**src/rtl/pcla_addsub.sv**
```systemverilog
// Pipelined carry-lookahead adder/subtractor: one SEG_W-bit segment per stage, registered inter-segment carry.
// Optional signed saturation of the result is enabled by defining PCLA_SAT_EN.
module pcla_addsub #(
  parameter int WIDTH = 32,
  parameter int SEG_W = 8
) (
  input  logic             clk,
  input  logic             rst_n,
  input  logic             in_valid,
  output logic             in_ready,
  input  logic [WIDTH-1:0] a,
  input  logic [WIDTH-1:0] b,
  input  logic             cin,
  input  logic             sub,
  output logic             out_valid,
  input  logic             out_ready,
  output logic [WIDTH-1:0] f,
  output logic             cout,
  output logic             ovf,
  output logic             zero
);

  localparam int SEGS = WIDTH / SEG_W;
  localparam int NGRP = SEG_W / 4;

  // Segment adder: 4-bit lookahead groups, group carries expanded from the segment carry-in.
  function automatic logic [SEG_W:0] segAdd(
    input logic [SEG_W-1:0] x,
    input logic [SEG_W-1:0] y,
    input logic             ci
  );
    logic [SEG_W-1:0] g;
    logic [SEG_W-1:0] p;
    logic [SEG_W:0]   c;
    logic [NGRP-1:0]  gg;
    logic [NGRP-1:0]  gp;
    logic [NGRP:0]    gc;
    logic             term;
    g = x & y;
    p = x ^ y;
    for (int j = 0; j < NGRP; j++) begin
      gg[j] = g[4*j+3]
            | (p[4*j+3] & g[4*j+2])
            | (p[4*j+3] & p[4*j+2] & g[4*j+1])
            | (p[4*j+3] & p[4*j+2] & p[4*j+1] & g[4*j]);
      gp[j] = &p[4*j +: 4];
    end
    gc[0] = ci;
    for (int j = 1; j <= NGRP; j++) begin
      term = ci;
      for (int i = 0; i < j; i++) begin
        term = term & gp[i];
      end
      gc[j] = term;
      for (int i = 0; i < j; i++) begin
        term = gg[i];
        for (int m = i + 1; m < j; m++) begin
          term = term & gp[m];
        end
        gc[j] = gc[j] | term;
      end
    end
    for (int j = 0; j < NGRP; j++) begin
      c[4*j]   = gc[j];
      c[4*j+1] = g[4*j] | (p[4*j] & gc[j]);
      c[4*j+2] = g[4*j+1] | (p[4*j+1] & g[4*j]) | (p[4*j+1] & p[4*j] & gc[j]);
      c[4*j+3] = g[4*j+2] | (p[4*j+2] & g[4*j+1]) | (p[4*j+2] & p[4*j+1] & g[4*j])
               | (p[4*j+2] & p[4*j+1] & p[4*j] & gc[j]);
    end
    c[SEG_W] = gc[NGRP];
    return {c[SEG_W], p ^ c[SEG_W-1:0]};
  endfunction

  logic             w_stall;
  logic             w_advance;
  logic             w_accept;
  logic [WIDTH-1:0] w_bEff;
  logic             w_cEff;

  assign w_stall   = out_valid & ~out_ready;
  assign in_ready  = ~w_stall;
  assign w_advance = ~w_stall;
  assign w_accept  = in_valid & in_ready;
  assign w_bEff    = sub ? ~b : b;
  assign w_cEff    = sub | cin;

  // Each intermediate stage keeps only the operand bits still to be added and the result bits so far.
  for (genvar k = 0; k < SEGS - 1; k++) begin : gStage
    localparam int REM = WIDTH - (k + 1) * SEG_W;

    logic                     r_vld;
    logic                     r_carry;
    logic [(k+1)*SEG_W-1:0]   r_sum;
    logic [REM-1:0]           r_a;
    logic [REM-1:0]           r_b;

    logic [SEG_W-1:0]         w_segA;
    logic [SEG_W-1:0]         w_segB;
    logic                     w_segCin;
    logic                     w_inVld;
    logic [REM-1:0]           w_restA;
    logic [REM-1:0]           w_restB;
    logic [SEG_W:0]           w_seg;
    logic [(k+1)*SEG_W-1:0]   w_nextSum;

    if (k == 0) begin : gFirst
      assign w_segA    = a[SEG_W-1:0];
      assign w_segB    = w_bEff[SEG_W-1:0];
      assign w_segCin  = w_cEff;
      assign w_inVld   = w_accept;
      assign w_restA   = a[WIDTH-1:SEG_W];
      assign w_restB   = w_bEff[WIDTH-1:SEG_W];
      assign w_nextSum = w_seg[SEG_W-1:0];
    end else begin : gNext
      assign w_segA    = gStage[k-1].r_a[SEG_W-1:0];
      assign w_segB    = gStage[k-1].r_b[SEG_W-1:0];
      assign w_segCin  = gStage[k-1].r_carry;
      assign w_inVld   = gStage[k-1].r_vld;
      assign w_restA   = gStage[k-1].r_a[REM+SEG_W-1:SEG_W];
      assign w_restB   = gStage[k-1].r_b[REM+SEG_W-1:SEG_W];
      assign w_nextSum = {w_seg[SEG_W-1:0], gStage[k-1].r_sum};
    end

    assign w_seg = segAdd(w_segA, w_segB, w_segCin);

    always_ff @(posedge clk or negedge rst_n) begin
      if (!rst_n) begin
        r_vld   <= 1'b0;
        r_carry <= 1'b0;
        r_sum   <= '0;
        r_a     <= '0;
        r_b     <= '0;
      end else if (w_advance) begin
        r_vld   <= w_inVld;
        r_carry <= w_seg[SEG_W];
        r_sum   <= w_nextSum;
        r_a     <= w_restA;
        r_b     <= w_restB;
      end
    end
  end

  logic [SEG_W-1:0] w_lastA;
  logic [SEG_W-1:0] w_lastB;
  logic             w_lastCin;
  logic             w_lastVld;
  logic [SEG_W:0]   w_lastSeg;
  logic [WIDTH-1:0] w_rawF;
  logic [WIDTH-1:0] w_finalF;
  logic             w_cMsb;
  logic             w_rawCout;
  logic             w_rawOvf;

  if (SEGS == 1) begin : gSingle
    assign w_lastA   = a;
    assign w_lastB   = w_bEff;
    assign w_lastCin = w_cEff;
    assign w_lastVld = w_accept;
    assign w_rawF    = w_lastSeg[SEG_W-1:0];
  end else begin : gTail
    assign w_lastA   = gStage[SEGS-2].r_a;
    assign w_lastB   = gStage[SEGS-2].r_b;
    assign w_lastCin = gStage[SEGS-2].r_carry;
    assign w_lastVld = gStage[SEGS-2].r_vld;
    assign w_rawF    = {w_lastSeg[SEG_W-1:0], gStage[SEGS-2].r_sum};
  end

  assign w_lastSeg = segAdd(w_lastA, w_lastB, w_lastCin);
  assign w_rawCout = w_lastSeg[SEG_W];
  // Carry into the MSB recovered from sum = a ^ b ^ carry at that bit.
  assign w_cMsb    = w_lastSeg[SEG_W-1] ^ w_lastA[SEG_W-1] ^ w_lastB[SEG_W-1];
  assign w_rawOvf  = w_cMsb ^ w_rawCout;

`ifdef PCLA_SAT_EN
  assign w_finalF = w_rawOvf ? (w_rawF[WIDTH-1] ? {1'b0, {(WIDTH-1){1'b1}}}
                                                : {1'b1, {(WIDTH-1){1'b0}}})
                             : w_rawF;
`else
  assign w_finalF = w_rawF;
`endif

  // Result flags only change when a valid item lands in the last stage.
  always_ff @(posedge clk or negedge rst_n) begin
    if (!rst_n) begin
      out_valid <= 1'b0;
      f         <= '0;
      cout      <= 1'b0;
      ovf       <= 1'b0;
      zero      <= 1'b0;
    end else if (w_advance) begin
      out_valid <= w_lastVld;
      if (w_lastVld) begin
        f    <= w_finalF;
        cout <= w_rawCout;
        ovf  <= w_rawOvf;
        zero <= (w_finalF == '0);
      end
    end
  end

endmodule

```
**config.mk**
```make
export PLATFORM = asap7
export DESIGN_NAME = pcla_addsub
export DESIGN_NICKNAME = d
export VERILOG_FILES = /design/src/rtl/pcla_addsub.sv
export SDC_FILE = /design/constraint.sdc
export NUM_CORES = 1
export LEC_CHECK = 0
export BUFFER_PORTS_ARGS = -buffer_cell BUFx2_ASAP7_75t_R
export CAP_MARGIN = 40
export CORE_ASPECT_RATIO = 2
export CORE_UTILIZATION = 57
export CORNER = TC
export CTS_BUF_LIST = BUFx8_ASAP7_75t_R
export DETAILED_ROUTE_END_ITERATION = 16
export PLACE_DENSITY = 0.77
export SLEW_MARGIN = 20
export SYNTH_ARGS = -nofsm -noshare
export SYNTH_HDL_FRONTEND = slang
export SYNTH_SLANG_ARGS = --single-unit
```
**constraint.sdc**
```tcl
# times in ps, capacitances in fF
create_clock -name clk -period 723 [get_ports clk]
set_clock_uncertainty 5 [all_clocks]
set_input_delay 0 -clock clk [delete_from_list [all_inputs] [get_ports clk]]
set_output_delay 0 -clock clk [all_outputs]
set_load 1 [all_outputs]
```
==> results.yml, run 1 <==
status:
  status: "complete, no violations"
floorplan:
  io_pins: 107
  core_um2: 239
  initial_core_util_pct: 57.7
  row_count: 81
  die_x_um: 13.0
  die_area_um2: 311
  die_h_um: 24.0
clock_network:
  clk_latency_ps: 65
  h-tree-depth: 4
  cts.clk_slew.worst_paths_ps: 18
  cts_buffer_depth: 2
  cts_made_buffers: 17
  ctsHoldBuffers: 168
  root_buffer: "BUFx8"
  clock-sinks: 186
  cts_setup_buffers: 0
  cts_tree: "built"
critical_path:
  worst-path-max-fanout: 4
  start_kind: "flop"
  critical_path_class: "flop to flop"
  cp_data_arrival_time_ps: 509
  end_kind: "flop"
  worstPathRequired_ps: 765
detailed_routing:
  antenna_left: 0
  drt_iter0_drc: 228
  wl_m4_um: 174
  first_pass_iters: 4
  dr_wl_m3_um: 1200
  wl_m2_um: 785
  post_drt_wl_per_cell_um: 1.51
  vias: 8628
  drc: 0
  drt-vias-per-instance: 5.86
  routed_wl_um: 2220
yosys:
  synth_area_um2: 138
  syn_avg_cell_area_um2: 0.161
  synth-async-reset-ratio_pct: 100
  synth_seq_area_share_pct: 51.2
  synth_largest_area_cell: "DFFASRHQNx1"
  yosysMostFrequentCell: "DFFASRHQNx1"
  synthTopCellsByCount: "DFFASRHQNx1 (186), AND2x2 (95), INVx1 (76)"
  synth_flop_cell: "DFFASRHQNx1"
  synth.area.top_cells: "DFFASRHQNx1 (51%), AOI21x1 (6.4%), AND2x2 (6.0%)"
  yosysTopAreaCellShare_pct: 51.2
  synth_seq_cells: 186
  synthDistinctLibCells: 35
  synth_cells: 857
  yosys_warnings: 1
timing:
  slew_headroom_pct: 23.9
  fin_crit_ps: 467
  drv_slew: 0
  worst_slew_pin_slew_ps: 244
  fin_crit_sh_pct: 64.6
  fin_ws_ps: 256
  fmax_ghz: 2.14
  grt_setup_unrepaired: "false"
  whs_ps: 3.91
  hold_viol: 0
  fin_tns_setup_ps: 0
  finalSetupViolCount: 0
pwr:
  cellPowerDensity_nw_per_um2: 8510
  peakVddDrop_v: 0.00515
  leakage_nw: 110
  power_mw: 1.47
finish:
  diodes: 0
  fin_util_pct: 72.3
  final_cells: 1472
  multi_input_area_um2: 60.2
  finalInstanceArea_um2: 172
  fin_nets: 1382
  n_fill_cell: 1180
  drive_gt1_share_pct: 42.9
  synthToLayoutAreaGrowth_pct: 25.3
  seqCellArea_um2: 70.5
job:
  cap_violations: 0
global_routing:
  grt_pass1_vias: 8364
  grt_max_degree: 99
  grt_pass1_wl_um: 3790
  overflow: 0
  grtUsageTotal_pct: 9.19
placement:
  dp_worst_setup_slack_ps: 262
  hpwl_um: 1490
  gp_congestion: 0.534
  io_buffers: 106
  placedCellCount: 1273
  placed_area_um2: 156
worst_hold_path:
  holdCritPathClass: "input pin to flop"
[worst max-delay path, stage by stage (launching register included)]
cell and delay [ps]:
DFFASRHQNx1 72, XNOR2x2 44, AO21x1 23, OA222x2 31, OR2x2 26, FAx1 39, BUFx3 33, INVx11 8
AND5x1 39, AND5x1 42, AND5x1 43, NAND2x1 11, NOR2x1 10, AO22x2 21
[final timing paths]
kind | startpoint | end | slack [ps] | depth (start not counted)
max in group asynchronous | rst_n | gStage[1].r_a[10] | 647 | 5
worst min register to register | gStage[1].r_b[9] | gStage[2].r_b[1] | 48 | 1
worst min-delay path | b[21] | gStage[0].r_b[13] | 4 | 5
worst max register to register | gStage[2].r_a[2] | zero | 256 | 13
worst max-delay path | gStage[2].r_a[2] | zero | 256 | 13
min in group asynchronous | rst_n | f[10] | 8 | 5
[power breakdown]
part	leakage (nW)	internal, mW	switching (mW)
clock	4.80	0.0848	0.101
sequential	33.9	0.494	0.108
combinational	71.0	0.372	0.308
[cell type report]
| cell class | instances | share of cell area (%) |
|---|---|---|
| tap | 162 | 2.74 |
| timing repair buffer | 283 | 12.5 |
| clock inverter | 13 | 0.465 |
| tie | 186 | 4.72 |
| sequential | 186 | 40.9 |
| multi-input combinational | 548 | 34.9 |
| inverter | 77 | 2.06 |
| clock buffer | 17 | 1.73 |
[cell usage in the layout (no fill, tap or decap), drive strengths merged]
cell type,count
AND3,1
DFFASRHQN,186
AO21,74
OA211,1
AO211,1
OA22,1
AO31,1
NOR3,2
BUF,300
NAND2,53
OA21,48
AND2,95
AOI22,2
AO22,1
INV,90
AND4,5
MAJ,27
AOI21,75
XNOR2,34
OAI21,2
XOR2,35
OAI22,1
OR2,8
AO221,4
OR3,3
AOI221,1
OA31,1
NOR2,54
FA,13
OA222,1
AND5,4
TIEHI,186
[cell families (layout without fill, tap and decap cells)]
logic type | after synthesis | count (layout) | share of synthesized area, %
and+or+nand+nor | 225 | 225 | 14.5
DFF | 186 | 186 | 51.2
adders and majority gates | 40 | 40 | 4.50
AOI/OAI and AO/OA | 214 | 214 | 16.6
buffers and inverters | 122 | 390 | 4.99
xor gates and xnor gates | 69 | 69 | 8.07
other | 1 | 186 | 0.0318
[metal layers]
metal	part of all wire (%)	vias to the layer above	GRT usage, %
M4	7.8	51	3.19
M3	54	365	19.6
M6	0	0	0
M5	2.8	0	2.65
M2	35	4796	19.6
M7	0	-	0
M1	-	3416	-
[flip-flops by register name, indices dropped and copies added, names as in the netlist]
name / count
gStage.r_carry: 3
f: 32
gStage.r_vld: 3
gStage.r_sum: 48
gStage.r_b: 48
zero: 1
ovf: 1
gStage.r_a: 48
out_valid: 1
cout: 1
(Power assumes the default switching activity.)
==> run 2: changes to the inputs <==
- clock period: 723 -> 460 ps (I/O delays scaled with it)
==> results.yml, run 2 (synthesis results as in run 1) <==
status:
  status: "complete, but fails checks"
  violations: "hold timing"
placement:
  io_buffers: 106
  placed_area_um2: 157
  gp_congestion: 0.525
  hpwl_um: 1500
timing:
  fin_crit_ps: 447
  fin_crit_sh_pct: 97.1
  slew_headroom_pct: 45.3
  hold_viol: 1
  grt_setup_unrepaired: "false"
  finalSetupViolCount: 0
  whs_ps: -1.59
  worst_slew_pin_slew_ps: 175
  fmax_ghz: 2.24
  drv_slew: 0
global_routing:
  grt_pass1_wl_um: 3770
  grt_max_degree: 90
  grtUsageTotal_pct: 9.06
  grt_pass1_vias: 8381
  overflow: 0
critical_path:
  reg2reg_depth: 13
  critPathLaunch: "gStage[2].r_b[2]"
  r2r_start: "gStage[2].r_b[2]"
  end_kind: "flop"
  worstPathRequired_ps: 501
  rrSetupSlack_ps: 13
  crit_chain: "XNOR2x2 > AO21x1 > OA222x2 > OR2x2 > FAx1 > BUFx3 > INVx11 > AND5x2 > AND5x1 > AND5x1 > NAND2x1 > NOR2x1 > AO22x2"
  cp_num_buf_inv: 2
  cp_data_arrival_time_ps: 487
  crit_top_cell: "AND5x1"
  r2r-end: "zero"
  slowest_delay_ps: 72
  start_kind: "flop"
  critical_path_class: "flop to flop"
  worst-path-max-fanout: 4
  cp_top_family: "simple AND/OR/NAND/NOR gates"
  cp_slowest_cell: "DFFASRHQNx1"
clock_network:
  cts.clk_slew.worst_paths_ps: 18
  h-tree-depth: 4
  ctsHoldBuffers: 160
  cts_tree: "built"
  cts_setup_buffers: 0
  clk_latency_ps: 65
  cts_buffer_depth: 2
  root_buffer: "BUFx8"
  clock-sinks: 186
  cts_made_buffers: 17
floorplan:
  row_count: 81
  die_h_um: 24.0
  core_um2: 239
  die_x_um: 13.0
  die_area_um2: 311
  initial_core_util_pct: 57.7
  io_pins: 107
detailed_routing:
  routed_wl_um: 2220
  highest_layer: "M5"
  antenna_left: 0
  drt-vias-per-instance: 5.90
  wl_m2_um: 767
  first_pass_iters: 5
  drc: 0
  post_drt_wl_per_cell_um: 1.51
  dr_wl_m3_um: 1200
  vias: 8685
  wl_m4_um: 191
  drt_iter0_drc: 238
finish:
  finalInstanceArea_um2: 173
  final_common_cell: "BUFx2"
  drive_gt1_share_pct: 42.8
  reg_top3: "gStage.r_a (48), gStage.r_b (48), gStage.r_sum (48)"
  fin_nets: 1379
  diodes: 0
  final_cell_mix: "BUFx2 (265), DFFASRHQNx1 (186), TIEHIx1 (186)"
  fin_util_pct: 72.4
  synthToLayoutAreaGrowth_pct: 25.5
worst_hold_path:
  min_to: "out_valid"
  hold_path_startpoint: "out_ready"
  holdCritPathClass: "input pin to flop"
  hold_depth: 4
pwr:
  leakage_nw: 110
  cellPowerDensity_nw_per_um2: 13400
  peakVddDrop_v: 0.00728
  power_mw: 2.32
job:
  cap_violations: 0
-- run 2: worst min-delay path: cells and delay by family --
kind | cells | cell delay [ps]
AND/OR/NAND/NOR | 2 | 31
buffers and inverters | 2 | 48
-- run 2: worst max path at each step --
stage | end | slack (ps) | cells past startpoint
floorplan | zero | -67 | 12
global placement | zero | 26 | 13
detailed placement | zero | 18 | 13
CTS | zero | 13 | 13
global route | zero | 1 | 13
finish | zero | 13 | 13
-- run 2: through the flow --
stage | worst slack, ps | std cells | setup TNS (ps) | hold WS [ps]
5_1_grt | 1.34 | 1471 | 0 | 0.862
6_report | 13.3 | 1471 | 0 | -1.59
2_1_floorplan | -67.3 | 1042 | -67.3 | -26.2
4_1_cts | 13.5 | 1470 | 0 | 0.0955
3_5_place_dp | 18.0 | 1278 | 0 | 19.7
3_3_place_gp | 26.1 | 1278 | 0 | 19.5
-- run 2: routing by layer --
layer  global-route usage, %  vias to the layer above
M3                      19.2                      345
M4                      3.17                       53
M6                         0                        0
M2                      19.4                     4874
M1                         -                     3413
M5                      2.67                        0
M7                         0                        -
-- run 2: cell type report --
type	count	area, um^2
flip-flops and latches	186	70.5
tie cells	186	8.14
fillers	1169	65.9
clock buffers	18	3.15
clock inverters	14	0.816
well taps	162	4.72
repair buffers	280	21.4
inverters	77	3.56
multi-input cells	548	60.3
-- run 2: report_power, final --
part           internal, mW  leakage (nW)  switching [mW]  total [mW]
logic                 0.584          71.2           0.489        1.07
registers             0.777          33.9           0.169       0.946
clock network         0.141          5.01           0.157       0.298
total                  1.50           110           0.815        2.32
==> run 3: changes to the inputs <==
- BUFFER_PORTS_ARGS: -buffer_cell BUFx2_ASAP7_75t_R -> unset
- DONT_BUFFER_PORTS: unset -> 1
- PLACE_DENSITY: 0.77 -> 0.72
==> results.yml, run 3 (synthesis results as in run 1) <==
status:
  status: "complete, no violations"
detailed_routing:
  wl_m4_um: 192
  antenna_left: 0
  dr_wl_m3_um: 1220
  routed_wl_um: 2290
  first_pass_iters: 4
  drt-vias-per-instance: 5.90
  drc: 0
  drt_iter0_drc: 157
  post_drt_wl_per_cell_um: 1.59
  wl_m2_um: 804
  vias: 8491
timing:
  grt_setup_unrepaired: "false"
  worst_slew_pin_slew_ps: 197
  drv_slew: 0
  fin_crit_ps: 447
  fin_crit_sh_pct: 97.3
  slew_headroom_pct: 38.5
  fin_ws_ps: 12.5
  fmax_ghz: 2.23
  hold_viol: 0
  finalSetupViolCount: 0
pwr:
  clock_power_share_pct: 13.0
  peakVddDrop_v: 0.00787
  pwr-share-seq_pct: 40.6
  p_comb_share_pct: 46.4
  power.internal_mw: 1.50
  cellPowerDensity_nw_per_um2: 13600
  leakage_nw: 109
  p_sw_share_pct: 35.4
  switching_power_uw: 822
critical_path:
  r2r-end: "zero"
  cp_top_family: "simple AND/OR/NAND/NOR gates"
  cp_slowest_cell: "DFFASRHQNx1"
  r2r_start: "gStage[2].r_b[2]"
  cp_data_arrival_time_ps: 489
  crit_chain: "XNOR2x2 > AO21x1 > OA222x2 > OR2x2 > FAx1 > BUFx3 > INVx11 > AND5x2 > AND5x1 > AND5x1 > NAND2x1 > NOR2x1 > AO22x2"
  start_kind: "flop"
  end_kind: "flop"
  cp_num_buf_inv: 2
  worstPathRequired_ps: 501
  slowest_delay_ps: 70
  worst-path-max-fanout: 4
  cp.depth: 13
  crit_top_cell: "AND5x1"
  rrSetupSlack_ps: 13
  critical_path_class: "flop to flop"
  reg2reg_depth: 13
finish:
  final_common_cell: "BUFx2"
  diodes: 0
  reg_top3: "gStage.r_a (48), gStage.r_b (48), gStage.r_sum (48)"
  fin_util_pct: 71.7
  final_cell_mix: "BUFx2 (232), DFFASRHQNx1 (186), TIEHIx1 (186)"
  synthToLayoutAreaGrowth_pct: 24.4
  drive_gt1_share_pct: 41.5
  fin_nets: 1346
worst_hold_path:
  holdCritPathClass: "input pin to flop"
  hold_path_startpoint: "a[16]"
  min_to: "gStage[0].r_a[8]"
  hold_depth: 5
global_routing:
  overflow: 0
  grt_pass1_wl_um: 3900
  grt_most_used_layer: "M2"
  grt_use_m3_pct: 19.6
  grtUsagem4_pct: 2.75
  grt_pass1_vias: 8210
  use_m2_pct: 21.0
  grt_max_degree: 117
  grtUsageTotal_pct: 9.47
floorplan:
  initial_core_util_pct: 57.7
  row_count: 81
  core_um2: 239
  die_x_um: 13.0
  die_h_um: 24.0
  io_pins: 107
  die_area_um2: 311
clock_network:
  h-tree-depth: 4
  cts.clk_slew.worst_paths_ps: 18
  cts_made_buffers: 17
  clock-sinks: 186
  cts_setup_buffers: 0
  cts_tree: "built"
  cts_buffer_depth: 2
  root_buffer: "BUFx8"
  clk_latency_ps: 65
placement:
  dp_worst_setup_slack_ps: 18.2
  hpwl_um: 1430
  io_buffers: 0
  gp_congestion: 0.533
job:
  cap_violations: 0
[run 3: changes by cell type in the layout (fill, tap and decap cells not counted), sizes merged]
cell,delta
INV,+1
BUF,-34
[run 3: worst max-delay path by stage]
stage	start	end	slack, ps
6_report	gStage[2].r_b[2]	zero	13
2_1_floorplan	gStage[2].r_a[2]	zero	-67
3_3_place_gp	gStage[2].r_b[2]	zero	25
5_1_grt	gStage[2].r_b[2]	zero	1
3_5_place_dp	gStage[2].r_b[2]	zero	18
4_1_cts	gStage[2].r_b[2]	zero	12
[run 3: power by group through the flow]
| stage | Combinational (mW) | Clock [mW] | Sequential (mW) |
|---|---|---|---|
| after floorplan | 0.908 | 0 | 0.934 |
| after global placement | 0.955 | 0 | 0.956 |
| after detailed placement | 0.974 | 0 | 0.959 |
| after CTS | 1.08 | 0.306 | 0.947 |
| after global routing | 1.14 | 0.319 | 0.961 |
| final | 1.08 | 0.302 | 0.945 |
[run 3: routing by layer]
| metal | part of all wire, % | up-vias |
|---|---|---|
| M2 | 35 | 4710 |
| M1 | - | 3347 |
| M3 | 53 | 379 |
| M4 | 8.4 | 55 |
| M5 | 2.9 | 0 |
| M6 | 0 | 0 |
| M7 | 0 | - |
[run 3: repair_timing]
action | CTS | global route
hold buffers | 234 | 1
hold endpoints to repair | 259 | 5
setup endpoints to repair | 0 | 0
[run 3: per-stage QoR]
| step | TNS [ps] | cell area, um^2 | cells | hold WS [ps] | total power, mW |
|---|---|---|---|---|---|
| global route | 0 | 171 | 1438 | 0.221 | 2.42 |
| finish | 0 | 171 | 1438 | 3.46 | 2.33 |
| CTS | 0 | 171 | 1436 | 0.664 | 2.33 |
| detailed placement | 0 | 149 | 1170 | -21.8 | 1.93 |
| global placement | 0 | 149 | 1168 | -21.4 | 1.91 |
| floorplan | -67.3 | 146 | 1042 | -26.2 | 1.84 |
[run 3: cell type report]
type | instances | area (um^2)
clock buffers | 17 | 2.97
clock inverters | 15 | 1.05
fillers | 1185 | 67.4
inverters | 77 | 3.56
multi-input cells | 548 | 60.3
flip-flops and latches | 186 | 70.5
well taps | 162 | 4.72
tie cells | 186 | 8.14
repair buffers | 247 | 19.8
[run 3: worst register-to-register path: stages (launching register included)]
cell	delay, ps
DFFASRHQNx1	70
XNOR2x2	44
AO21x1	23
OA222x2	31
OR2x2	26
FAx1	42
BUFx3	33
INVx11	9
AND5x2	30
AND5x1	36
AND5x1	38
NAND2x1	12
NOR2x1	10
AO22x2	21
